$ cat config.mk
export PLATFORM = ihp-sg13g2
export DESIGN_NAME = uart_mmio_tx
export DESIGN_NICKNAME = d
export VERILOG_FILES = /design/src/rtl/uart_pkg.sv /design/src/rtl/sync_fifo.sv /design/src/rtl/uart_mmio_tx.sv
export SDC_FILE = /design/constraint.sdc
export NUM_CORES = 1
export LEC_CHECK = 0
export CAP_MARGIN = 10
export CORE_MARGIN = 20
export CORE_UTILIZATION = 60
export DETAILED_ROUTE_END_ITERATION = 8
export DONT_BUFFER_PORTS = 1
export GPL_TIMING_DRIVEN = 1
export HOLD_SLACK_MARGIN = 0.02
export PLACE_DENSITY = 0.8
export SLEW_MARGIN = 10
export SYNTH_ARGS = -nofsm -noshare
export SYNTH_HDL_FRONTEND = slang
export SYNTH_SLANG_ARGS = --single-unit
$ cat constraint.sdc
create_clock -name clk -period 2 [get_ports clk]
set_input_delay 0.2 -clock clk [delete_from_list [all_inputs] [get_ports clk]]
set_output_delay 0.2 -clock clk [all_outputs]
set_load 0.005 [all_outputs]
$ cat src/rtl/uart_pkg.sv
// Shared types and helpers for the MMIO UART transmitter: FSM state encoding,
// parity-mode constants and width/parity helper functions.
package uart_pkg;

  typedef enum logic [2:0] {
    IDLE   = 3'd0,
    START  = 3'd1,
    DATA   = 3'd2,
    PARITY = 3'd3,
    STOP   = 3'd4
  } tx_state_t;

  localparam int PAR_NONE = 0;
  localparam int PAR_EVEN = 1;
  localparam int PAR_ODD  = 2;

  localparam int MAX_DATA_BITS = 9;

  function automatic int ptr_width(input int depth);
    return (depth > 1) ? $clog2(depth) : 1;
  endfunction

  function automatic int count_width(input int depth);
    return $clog2(depth) + 1;
  endfunction

  // Payload is zero-extended to MAX_DATA_BITS, which leaves the XOR unchanged.
  function automatic logic parity_bit(input logic [MAX_DATA_BITS-1:0] data, input int mode);
    logic p;
    p = ^data;
    if (mode == PAR_ODD) begin
      return ~p;
    end else begin
      return p;
    end
  endfunction

endpackage

$ cat src/rtl/sync_fifo.sv
// Single-clock FIFO with registered occupancy flags; a push into a full FIFO
// is accepted only when a pop happens in the same cycle.
module sync_fifo
  import uart_pkg::*;
#(
  parameter int WIDTH = 8,
  parameter int DEPTH = 16
) (
  input  logic                     clk,
  input  logic                     rst,
  input  logic                     push,
  input  logic                     pop,
  input  logic [WIDTH-1:0]         wr_data,
  output logic [WIDTH-1:0]         rd_data,
  output logic                     full,
  output logic                     empty,
  output logic [$clog2(DEPTH):0]   count
);

  localparam int PTR_W = ptr_width(DEPTH);
  localparam int CNT_W = count_width(DEPTH);

  logic [WIDTH-1:0] mem_r [DEPTH];
  logic [PTR_W-1:0] wr_ptr_r;
  logic [PTR_W-1:0] rd_ptr_r;
  logic [CNT_W-1:0] count_r;
  logic [CNT_W-1:0] count_next_s;
  logic             full_r;
  logic             empty_r;
  logic             do_push_s;
  logic             do_pop_s;

  assign do_pop_s  = pop && !empty_r;
  assign do_push_s = push && (!full_r || do_pop_s);

  // Occupancy after this edge
  always_comb begin
    count_next_s = count_r;
    case ({do_push_s, do_pop_s})
      2'b10:   count_next_s = count_r + CNT_W'(1);
      2'b01:   count_next_s = count_r - CNT_W'(1);
      default: count_next_s = count_r;
    endcase
  end

  // Pointers and registered flags
  always_ff @(posedge clk) begin
    if (rst) begin
      wr_ptr_r <= '0;
      rd_ptr_r <= '0;
      count_r  <= '0;
      full_r   <= 1'b0;
      empty_r  <= 1'b1;
    end else begin
      if (do_push_s) begin
        wr_ptr_r <= wr_ptr_r + PTR_W'(1);
      end
      if (do_pop_s) begin
        rd_ptr_r <= rd_ptr_r + PTR_W'(1);
      end
      count_r <= count_next_s;
      full_r  <= (count_next_s == CNT_W'(DEPTH));
      empty_r <= (count_next_s == CNT_W'(0));
    end
  end

  // Storage array
  always_ff @(posedge clk) begin
    if (do_push_s) begin
      mem_r[wr_ptr_r] <= wr_data;
    end
  end

  assign rd_data = mem_r[rd_ptr_r];
  assign full    = full_r;
  assign empty   = empty_r;
  assign count   = count_r;

endmodule

$ cat src/rtl/uart_mmio_tx.sv
// MMIO UART transmitter: buffers store-strobe data in a FIFO and serialises
// frames (start, LSB-first data, optional parity, stop bits) onto tx.
module uart_mmio_tx
  import uart_pkg::*;
#(
  parameter int CLKS_PER_BIT = 868,
  parameter int DATA_BITS    = 8,
  parameter int FIFO_DEPTH   = 16,
  parameter int PARITY       = 0,
  parameter int STOP_BITS    = 1
) (
  input  logic                          clk,
  input  logic                          Rst,
  input  logic                          mmio_wea,
  input  logic [31:0]                   mmio_dat,
  input  logic                          clr_ovf,
  output logic                          tx,
  output logic                          mmio_read,
  output logic                          tx_busy,
  output logic                          fifo_full,
  output logic                          fifo_empty,
  output logic [$clog2(FIFO_DEPTH):0]   fifo_count,
  output logic                          ovf
);

  localparam int BAUD_W = $clog2(CLKS_PER_BIT);
  localparam int BIT_W  = $clog2(DATA_BITS);
  localparam logic [BAUD_W-1:0] BAUD_LAST = BAUD_W'(CLKS_PER_BIT - 1);
  localparam logic [BIT_W-1:0]  BIT_LAST  = BIT_W'(DATA_BITS - 1);
  localparam logic              STOP_LAST = 1'(STOP_BITS - 1);

  tx_state_t             state_r;
  tx_state_t             next_state_s;
  logic [BAUD_W-1:0]     baud_cnt_r;
  logic [BIT_W-1:0]      bit_idx_r;
  logic                  stop_idx_r;
  logic [DATA_BITS-1:0]  shift_r;
  logic [DATA_BITS-1:0]  shift_next_s;
  logic                  parity_r;
  logic                  parity_next_s;
  logic                  tx_r;
  logic                  tx_next_s;
  logic                  read_r;
  logic                  busy_r;
  logic                  ovf_r;
  logic                  baud_tc_s;
  logic                  pop_s;
  logic                  drop_s;
  logic                  full_s;
  logic                  empty_s;
  logic [DATA_BITS-1:0]  rd_data_s;
  logic                  unused_s;

  assign unused_s  = ^mmio_dat[31:DATA_BITS];
  assign baud_tc_s = (baud_cnt_r == BAUD_LAST);
  assign drop_s    = mmio_wea && full_s && !pop_s;

  sync_fifo #(
    .WIDTH (DATA_BITS),
    .DEPTH (FIFO_DEPTH)
  ) u_fifo (
    .clk     (clk),
    .rst     (Rst),
    .push    (mmio_wea),
    .pop     (pop_s),
    .wr_data (mmio_dat[DATA_BITS-1:0]),
    .rd_data (rd_data_s),
    .full    (full_s),
    .empty   (empty_s),
    .count   (fifo_count)
  );

  // Next-state and pop decision
  always_comb begin
    next_state_s = state_r;
    pop_s        = 1'b0;
    case (state_r)
      IDLE: begin
        if (!empty_s) begin
          next_state_s = START;
          pop_s        = 1'b1;
        end else begin
          next_state_s = IDLE;
        end
      end
      START: begin
        if (baud_tc_s) next_state_s = DATA;
        else           next_state_s = START;
      end
      DATA: begin
        if (baud_tc_s && (bit_idx_r == BIT_LAST)) begin
          if (PARITY != PAR_NONE) next_state_s = uart_pkg::PARITY;
          else                    next_state_s = STOP;
        end else begin
          next_state_s = DATA;
        end
      end
      uart_pkg::PARITY: begin
        if (baud_tc_s) next_state_s = STOP;
        else           next_state_s = uart_pkg::PARITY;
      end
      STOP: begin
        // Pop straight into the next start bit so queued frames run back-to-back.
        if (baud_tc_s && (stop_idx_r == STOP_LAST)) begin
          if (!empty_s) begin
            next_state_s = START;
            pop_s        = 1'b1;
          end else begin
            next_state_s = IDLE;
          end
        end else begin
          next_state_s = STOP;
        end
      end
      default: begin
        next_state_s = IDLE;
        pop_s        = 1'b0;
      end
    endcase
  end

  // Shifter, parity and line value for the post-edge state
  always_comb begin
    shift_next_s  = shift_r;
    parity_next_s = parity_r;
    tx_next_s     = 1'b1;
    if (pop_s) begin
      shift_next_s  = rd_data_s;
      parity_next_s = parity_bit(MAX_DATA_BITS'(rd_data_s), PARITY);
    end else if ((state_r == DATA) && baud_tc_s) begin
      shift_next_s = {1'b0, shift_r[DATA_BITS-1:1]};
    end else begin
      shift_next_s = shift_r;
    end
    case (next_state_s)
      IDLE:             tx_next_s = 1'b1;
      START:            tx_next_s = 1'b0;
      DATA:             tx_next_s = shift_next_s[0];
      uart_pkg::PARITY: tx_next_s = parity_next_s;
      STOP:             tx_next_s = 1'b1;
      default:          tx_next_s = 1'b1;
    endcase
  end

  // State, baud counter and bit/stop indices
  always_ff @(posedge clk) begin
    if (Rst) begin
      state_r    <= IDLE;
      baud_cnt_r <= '0;
      bit_idx_r  <= '0;
      stop_idx_r <= 1'b0;
    end else begin
      state_r <= next_state_s;
      if ((state_r == IDLE) || baud_tc_s) baud_cnt_r <= '0;
      else                                baud_cnt_r <= baud_cnt_r + BAUD_W'(1);
      if ((state_r != DATA) || (baud_tc_s && (bit_idx_r == BIT_LAST))) bit_idx_r <= '0;
      else if (baud_tc_s)                                               bit_idx_r <= bit_idx_r + BIT_W'(1);
      if ((state_r != STOP) || (baud_tc_s && (stop_idx_r == STOP_LAST))) stop_idx_r <= 1'b0;
      else if (baud_tc_s)                                                 stop_idx_r <= 1'b1;
    end
  end

  // Registered datapath and outputs
  always_ff @(posedge clk) begin
    if (Rst) begin
      shift_r  <= '0;
      parity_r <= 1'b0;
      tx_r     <= 1'b1;
      read_r   <= 1'b0;
      busy_r   <= 1'b0;
    end else begin
      shift_r  <= shift_next_s;
      parity_r <= parity_next_s;
      tx_r     <= tx_next_s;
      read_r   <= pop_s;
      busy_r   <= (next_state_s != IDLE);
    end
  end

  // Sticky overflow; a drop wins over a same-cycle clear
  always_ff @(posedge clk) begin
    if (Rst)          ovf_r <= 1'b0;
    else if (drop_s)  ovf_r <= 1'b1;
    else if (clr_ovf) ovf_r <= 1'b0;
    else              ovf_r <= ovf_r;
  end

  assign tx         = tx_r;
  assign mmio_read  = read_r;
  assign tx_busy    = busy_r;
  assign fifo_full  = full_s;
  assign fifo_empty = empty_s;
  assign ovf        = ovf_r;

endmodule

==> results of run 1 <==
metrics by stage:
step | hold slack [ns] | instances | setup WS, ns | area (um^2)
detailed placement | 0.274 | 790 | 0.128 | 16200
global route | 0.0234 | 887 | 0.00686 | 18100
CTS | 0.0241 | 865 | 0.0560 | 17900
global placement | 0.266 | 790 | 0.163 | 16200
finish | 0.0348 | 887 | 0.131 | 18100
floorplan | 0.274 | 819 | 0.439 | 16500
power by group:
| part | total [W] | switching (W) | internal [W] |
|---|---|---|---|
| Clock | 0.00354 | 0.00115 | 0.00239 |
| Combinational | 0.00138 | 0.000665 | 0.000715 |
| Sequential | 0.00555 | 0.000202 | 0.00535 |
| Total | 0.0105 | 0.00201 | 0.00846 |
worst max-delay path, delay by kind of cell (launching register included):
family,cells,cell delay (ns)
mux,1,0.23
flops,1,0.22
compound gates,2,0.33
buf+inv,2,0.27
simple gates,4,0.67
layout make-up:
class                           instances  area (um^2)
Sequential cell                       177         8670
Fill cell                             931         6500
Multi-Input combinational cell        389         5820
Clock buffer                           49         1500
Tie cell                              177         1280
Timing Repair Buffer                   66          682
Clock inverter                         15         81.6
Inverter                               14         76.2
state kept, by name, summed over array words and instances (netlist names), named ones only:
| name | count |
|---|---|
| ovf | 1 |
| u_fifo.mem_r | 128 |
| state_r | 3 |
| u_fifo.wr_ptr_r | 4 |
| baud_cnt_r | 10 |
| shift_r | 8 |
| stop_idx_r | 1 |
| u_fifo.full | 1 |
| mmio_read | 1 |
| tx | 1 |
| u_fifo.empty | 1 |
| parity_r | 1 |
| u_fifo.rd_ptr_r | 4 |
| u_fifo.count | 5 |
| tx_busy | 1 |
| bit_idx_r | 3 |
metal layers:
| layer | GRT usage, % | wire length (um) | vias up |
|---|---|---|---|
| Metal1 | - | - | 2746 |
| Metal3 | 12.6 | 10500 | 144 |
| Metal4 | 0.371 | 843 | 0 |
| Metal2 | 22.2 | 14100 | 2497 |
| Metal5 | 0 | 0 | - |
cells by family (layout without fill, tap and decap cells):
kind of cell,Yosys count,count (layout),share of synthesized area [%]
AO/OA/AOI/OAI,59,59,3.88
XOR/XNOR,30,30,2.85
buffers and inverters,76,144,5.03
flip-flops,177,177,56.8
multiplexers,162,162,23.4
other,1,177,0.0475
AND/OR/NAND/NOR,138,138,7.94
how the worst max path moves through the flow:
stage / startpoint / end / slack, ns / cells past startpoint
3_3_place_gp: baud_cnt_r[5] / u_fifo.mem_r[3][6] / 0.16 / 8
5_1_grt: baud_cnt_r[0] / u_fifo.mem_r[3][2] / 0.007 / 9
3_5_place_dp: baud_cnt_r[5] / u_fifo.mem_r[3][0] / 0.13 / 8
4_1_cts: baud_cnt_r[0] / shift_r[7] / 0.06 / 10
2_1_floorplan: baud_cnt_r[5] / u_fifo.mem_r[11][0] / 0.44 / 12
6_report: baud_cnt_r[5] / u_fifo.mem_r[3][0] / 0.13 / 9
repair_timing:
| item | CTS | global route |
|---|---|---|
| hold buffers | 11 | 0 |
| resized for setup | 0 | 1 |
| setup endpoints to repair | 0 | 56 |
| setup buffers | 0 | 2 |
| endpoints found under the hold margin | 158 | 0 |
cell usage after synthesis:
cell type,number
nand3b_1,3
tiehi,1
nor3_2,2
nor3_1,7
xnor2_1,17
and4_1,4
dfrbpq_1,177
mux2_1,130
nor2_2,6
nor2b_2,2
nor4_1,2
buf_4,11
buf_8,9
nor2b_1,5
a21oi_1,20
nand4_1,5
o21ai_1,11
nand2_1,31
nand2b_1,4
and2_1,9
and3_1,2
inv_1,14
mux4_1,32
a21oi_2,1
nand3_1,14
a22oi_1,26
nor2_1,40
buf_2,8
buf_1,34
and3_2,1
a21o_2,1
or2_1,1
xor2_1,13
==> impl_metrics.ini, run 1 <==
[outcome]
outcome = finished, violations left
violations = max-fanout violations

[placed_design]
gp_congestion = 0.464
dp_hpwl_um = 17300
port_buffers = 0

[timing]
max_freq_ghz = 0.535
finalHoldViolCount = 0
fin_tns_setup_ns = 0
setup_viol_count_final = 0
fanout_violations = 1
period_needed_ns = 1.87
fin_skew_ns = 0.00881
slew_viol_final = 0
rsz0062_at_grt = no
tightestPinTransition_ns = 0.451
relSlewSlack_pct = 82.0
period_share_pct = 93.4

[detailed_routing]
vias = 5387
drt_iter0_drc = 264
drc = 0
vias_per_cell = 6.07
first_pass_iters = 5
routed_wl_um = 25400
ant_nets = 0
wl_per_cell_um = 28.6

[setup_path]
cp_cell_sequence = and4_1 > nand4_1 > buf_2 > o21ai_1 > a21o_2 > nand3_1 > buf_1 > nor2b_2 > mux2_1
cp_data_arrival_time_ns = 2.12
worst-setup-path-type = flip-flop to flip-flop
cp.required_ns = 2.25
cp-start-kind = flip-flop
crit_slowest_cell = nor2b_2
timing.reg2reg.worst_path_depth = 9
critPathMaxStageDelay_ns = 0.29
r2r_slack_ns = 0.13
r2r-end = u_fifo.mem_r[3][0]
timing.rr.start = baud_cnt_r[5]
critPathCaptureType = flip-flop
cp_max_fo = 8

[finish]
area_growth_syn_to_layout_pct = 18.7
nNetsFinal = 910
drive_above_1_share_pct = 9.24
final_cell_mix = dfrbpq_1, tiehi, mux2_1
antenna_cells = 0
finalCoreUtilization_pct = 73.6

[floorplan]
start_util_pct = 62.0
ios = 47
die_w_um = 200
tap_cells = 0
core_area_um2 = 24600
die_area_um2 = 39800
dieHeight_um = 200
num_rows = 41

[pwr]
powerDensity_nw_per_um2 = 578
p_leak_nw = 546
max-vdd-ir-drop_v = 0.00764
finalPower_w = 0.0105

[min_path]
hp-start = mmio_wea
whs_path_depth = 3
whs_endpoint = u_fifo.wr_ptr_r[2]
hold_class = input port to flip-flop

[grt]
grt_max_degree = 27
grt_pass1_vias = 5536
globalRouteTotalUtil_pct = 8.52
grt_overflow = 0
grt_pass1_wl_um = 38500
antenna_found_initial = 0

[clock_network]
clockBufferDepth = 3
clk_pin_slew_ns = 0.03
clock-sinks = 177
h-tree-depth = 5
insertion_delay_ns = 0.37
numCtsBuffers = 49
cts-root-buf = buf_8
tritoncts = done

[yosys]
yosys.area.top_type = dfrbpq_1
synth_cell_types = 33
ys_seq_area_share_pct = 56.8
syn_avg_cell_area_um2 = 23.7
synthCells = 643
ys_warn_count = 1
synth_area_leaders = dfrbpq_1, mux2_1, mux4_1, nor2_1, a22oi_1
synth_top_area_share_pct = 56.8
synth_area_um2 = 15300
synth-seq-cells = 177

[run]
maxCapViolCount = 0
Note: power is estimated with default switching activity, not from simulation.
==> inputs of run 2 (changes only) <==
--- a/config.mk
+++ b/config.mk
@@ -6,13 +6,16 @@
 export NUM_CORES = 1
 export LEC_CHECK = 0
 export CAP_MARGIN = 10
+export CELL_PAD_IN_SITES_DETAIL_PLACEMENT = 2
+export CELL_PAD_IN_SITES_GLOBAL_PLACEMENT = 2
 export CORE_MARGIN = 20
-export CORE_UTILIZATION = 60
+export CORE_UTILIZATION = 47
+export CTS_CLUSTER_DIAMETER = 100
 export DETAILED_ROUTE_END_ITERATION = 8
 export DONT_BUFFER_PORTS = 1
 export GPL_TIMING_DRIVEN = 1
 export HOLD_SLACK_MARGIN = 0.02
-export PLACE_DENSITY = 0.8
+export PLACE_DENSITY = 0.91
 export SLEW_MARGIN = 10
 export SYNTH_ARGS = -nofsm -noshare
 export SYNTH_HDL_FRONTEND = slang
==> impl_metrics.ini, run 2 (same netlist as run 1, synthesis figures left out) <==
[clock_network]
clock-sinks = 177
clk_pin_slew_ns = 0.03
cts-root-buf = buf_8
clockBufferDepth = 3
numCtsBuffers = 49
tritoncts = done
insertion_delay_ns = 0.40
h-tree-depth = 5

[floorplan]
die_w_um = 220
tap_cells = 0
num_rows = 46
dieHeight_um = 220
core_area_um2 = 31300
start_util_pct = 48.8
ios = 47
die_area_um2 = 48500

[setup_path]
cp_cell_sequence = and4_1 > nand4_1 > buf_2 > o21ai_1 > buf_4 > a21oi_2 > nor3_2 > buf_1 > nand2b_1 > buf_2 > mux2_1
timing.rr.start = baud_cnt_r[1]
critPathCaptureType = flip-flop
crit_slowest_cell = dfrbpq_1
critPathMaxStageDelay_ns = 0.22
cp_max_fo = 8
cp.required_ns = 2.26
timing.reg2reg.worst_path_depth = 11
r2r-end = u_fifo.mem_r[12][3]
cp_top_family = buffers and inverters
worst-setup-path-type = flip-flop to flip-flop
r2r_slack_ns = -0.06
crit_buf_inv = 4
crit_path_frequent_cell = buf_2
cp_data_arrival_time_ns = 2.32
cp-start-kind = flip-flop

[timing]
tightestPinTransition_ns = 0.420
max_freq_ghz = 0.486
slew_viol_final = 0
rsz0062_at_grt = yes
fin_skew_ns = 0.0312
fanout_violations = 1
period_share_pct = 103
period_needed_ns = 2.06
relSlewSlack_pct = 83.2
setup_viol_count_final = 45
fin_ws_ns = -0.0594
finalHoldViolCount = 0

[detailed_routing]
drc = 0
ant_nets = 0
first_pass_iters = 4
vias = 6515
top_layer_used = Metal5
drt_iter0_drc = 661
routed_wl_um = 45000
dr_wl_metal3_um = 16100
dr_wl_metal4_um = 3290
vias_per_cell = 7.22
wl_per_cell_um = 49.9
wl_metal2_um = 25600

[min_path]
whs_endpoint = u_fifo.wr_ptr_r[2]
whs_path_depth = 3
hp-start = mmio_wea
hold_class = input port to flip-flop

[outcome]
violations = max-fanout violations, negative setup slack
outcome = finished, violations left

[finish]
area_growth_syn_to_layout_pct = 20.1
antenna_cells = 0
largest_reg_flops = 128
regMostFlops = u_fifo.mem_r
largestRegisters = u_fifo.mem_r: 128 flops, baud_cnt_r: 10 flops, shift_r: 8 flops
drive_above_1_share_pct = 10.6
finalCoreUtilization_pct = 58.6
nNetsFinal = 925
final_area_um2 = 18300
layout_commonest_cell = tiehi
instances_no_fill = 902
final_cell_mix = tiehi, dfrbpq_1, mux2_1

[placed_design]
pre_cts_ws_ns = 0.0458
dp_hpwl_um = 20100
port_buffers = 0
dp.cells = 791
placed_area_um2 = 16100
gp_congestion = 0.464

[pwr]
clkPwrFrac_pct = 34.1
p_leak_nw = 931
p_sw_share_pct = 23.5
max-vdd-ir-drop_v = 0.0135
power_frac_seq_pct = 50.7
p_switching_w = 0.00261
finalPower_w = 0.0111
powerDensity_nw_per_um2 = 605
combPwrFrac_pct = 15.2
p_int_w = 0.00847

[grt]
grt_pass1_vias = 6436
grt_max_degree = 27
grt_pass1_wl_um = 55900
antenna_found_initial = 0
globalRouteTotalUtil_pct = 10.6
grt_overflow = 0

[run]
maxCapViolCount = 0
[run 2: worst reg2reg max path: stages, from the launching register on]
cell and delay, ns:
dfrbpq_1 0.22, and4_1 0.19, nand4_1 0.14, buf_2 0.13, o21ai_1 0.18, buf_4 0.18
a21oi_2 0.12, nor3_2 0.21, buf_1 0.13, nand2b_1 0.08, buf_2 0.19, mux2_1 0.18
[run 2: power by group through the flow]
stage                     Sequential [W]  Combinational (W)  Clock, W
after floorplan                  0.00550            0.00111         0
after global placement           0.00557            0.00129         0
after CTS                        0.00557            0.00149   0.00368
after global routing             0.00564            0.00178   0.00394
final                            0.00562            0.00169   0.00378
after detailed placement         0.00560            0.00135         0
[run 2: routing by layer]
metal   up-vias  GRT usage (%)
Metal1     2780              -
Metal2     3402           29.9
Metal3      326           14.0
Metal4        7          0.238
Metal5        -              0
[run 2: cell type report]
| class | instances | area, um^2 |
|---|---|---|
| clock inverters | 15 | 81.6 |
| multi-input cells | 389 | 5830 |
| inverters | 14 | 76.2 |
| repair buffers | 81 | 882 |
| tie cells | 177 | 1280 |
| fillers | 1651 | 13000 |
| clock buffers | 49 | 1500 |
| flip-flops and latches | 177 | 8670 |
[run 2: worst max path at each step]
stage / slack (ns) / to / cells after the start / from
floorplan: 0.44 / u_fifo.mem_r[11][0] / 12 / baud_cnt_r[5]
global placement: 0.12 / u_fifo.mem_r[7][5] / 8 / baud_cnt_r[5]
detailed placement: 0.05 / u_fifo.mem_r[7][1] / 8 / baud_cnt_r[5]
CTS: 0.002 / shift_r[6] / 9 / baud_cnt_r[0]
global route: -0.18 / u_fifo.mem_r[8][2] / 10 / baud_cnt_r[0]
finish: -0.06 / u_fifo.mem_r[12][3] / 11 / baud_cnt_r[1]
[run 2: per-stage QoR]
| step | TNS (ns) | hold slack [ns] |
|---|---|---|
| final | -1.18 | 0.0736 |
| after global routing | -7.18 | 0.0443 |
| after CTS | 0 | 0.0366 |
| after detailed placement | 0 | 0.271 |
| after global placement | 0 | 0.268 |
| after floorplan | 0 | 0.274 |
[run 2: repair_timing]
item,in CTS,in global routing
pin swaps,3,4
resized for setup,1,8
hold endpoints to repair,157,0
hold buffers,12,0
setup buffers,6,8
setup endpoints to repair,29,113
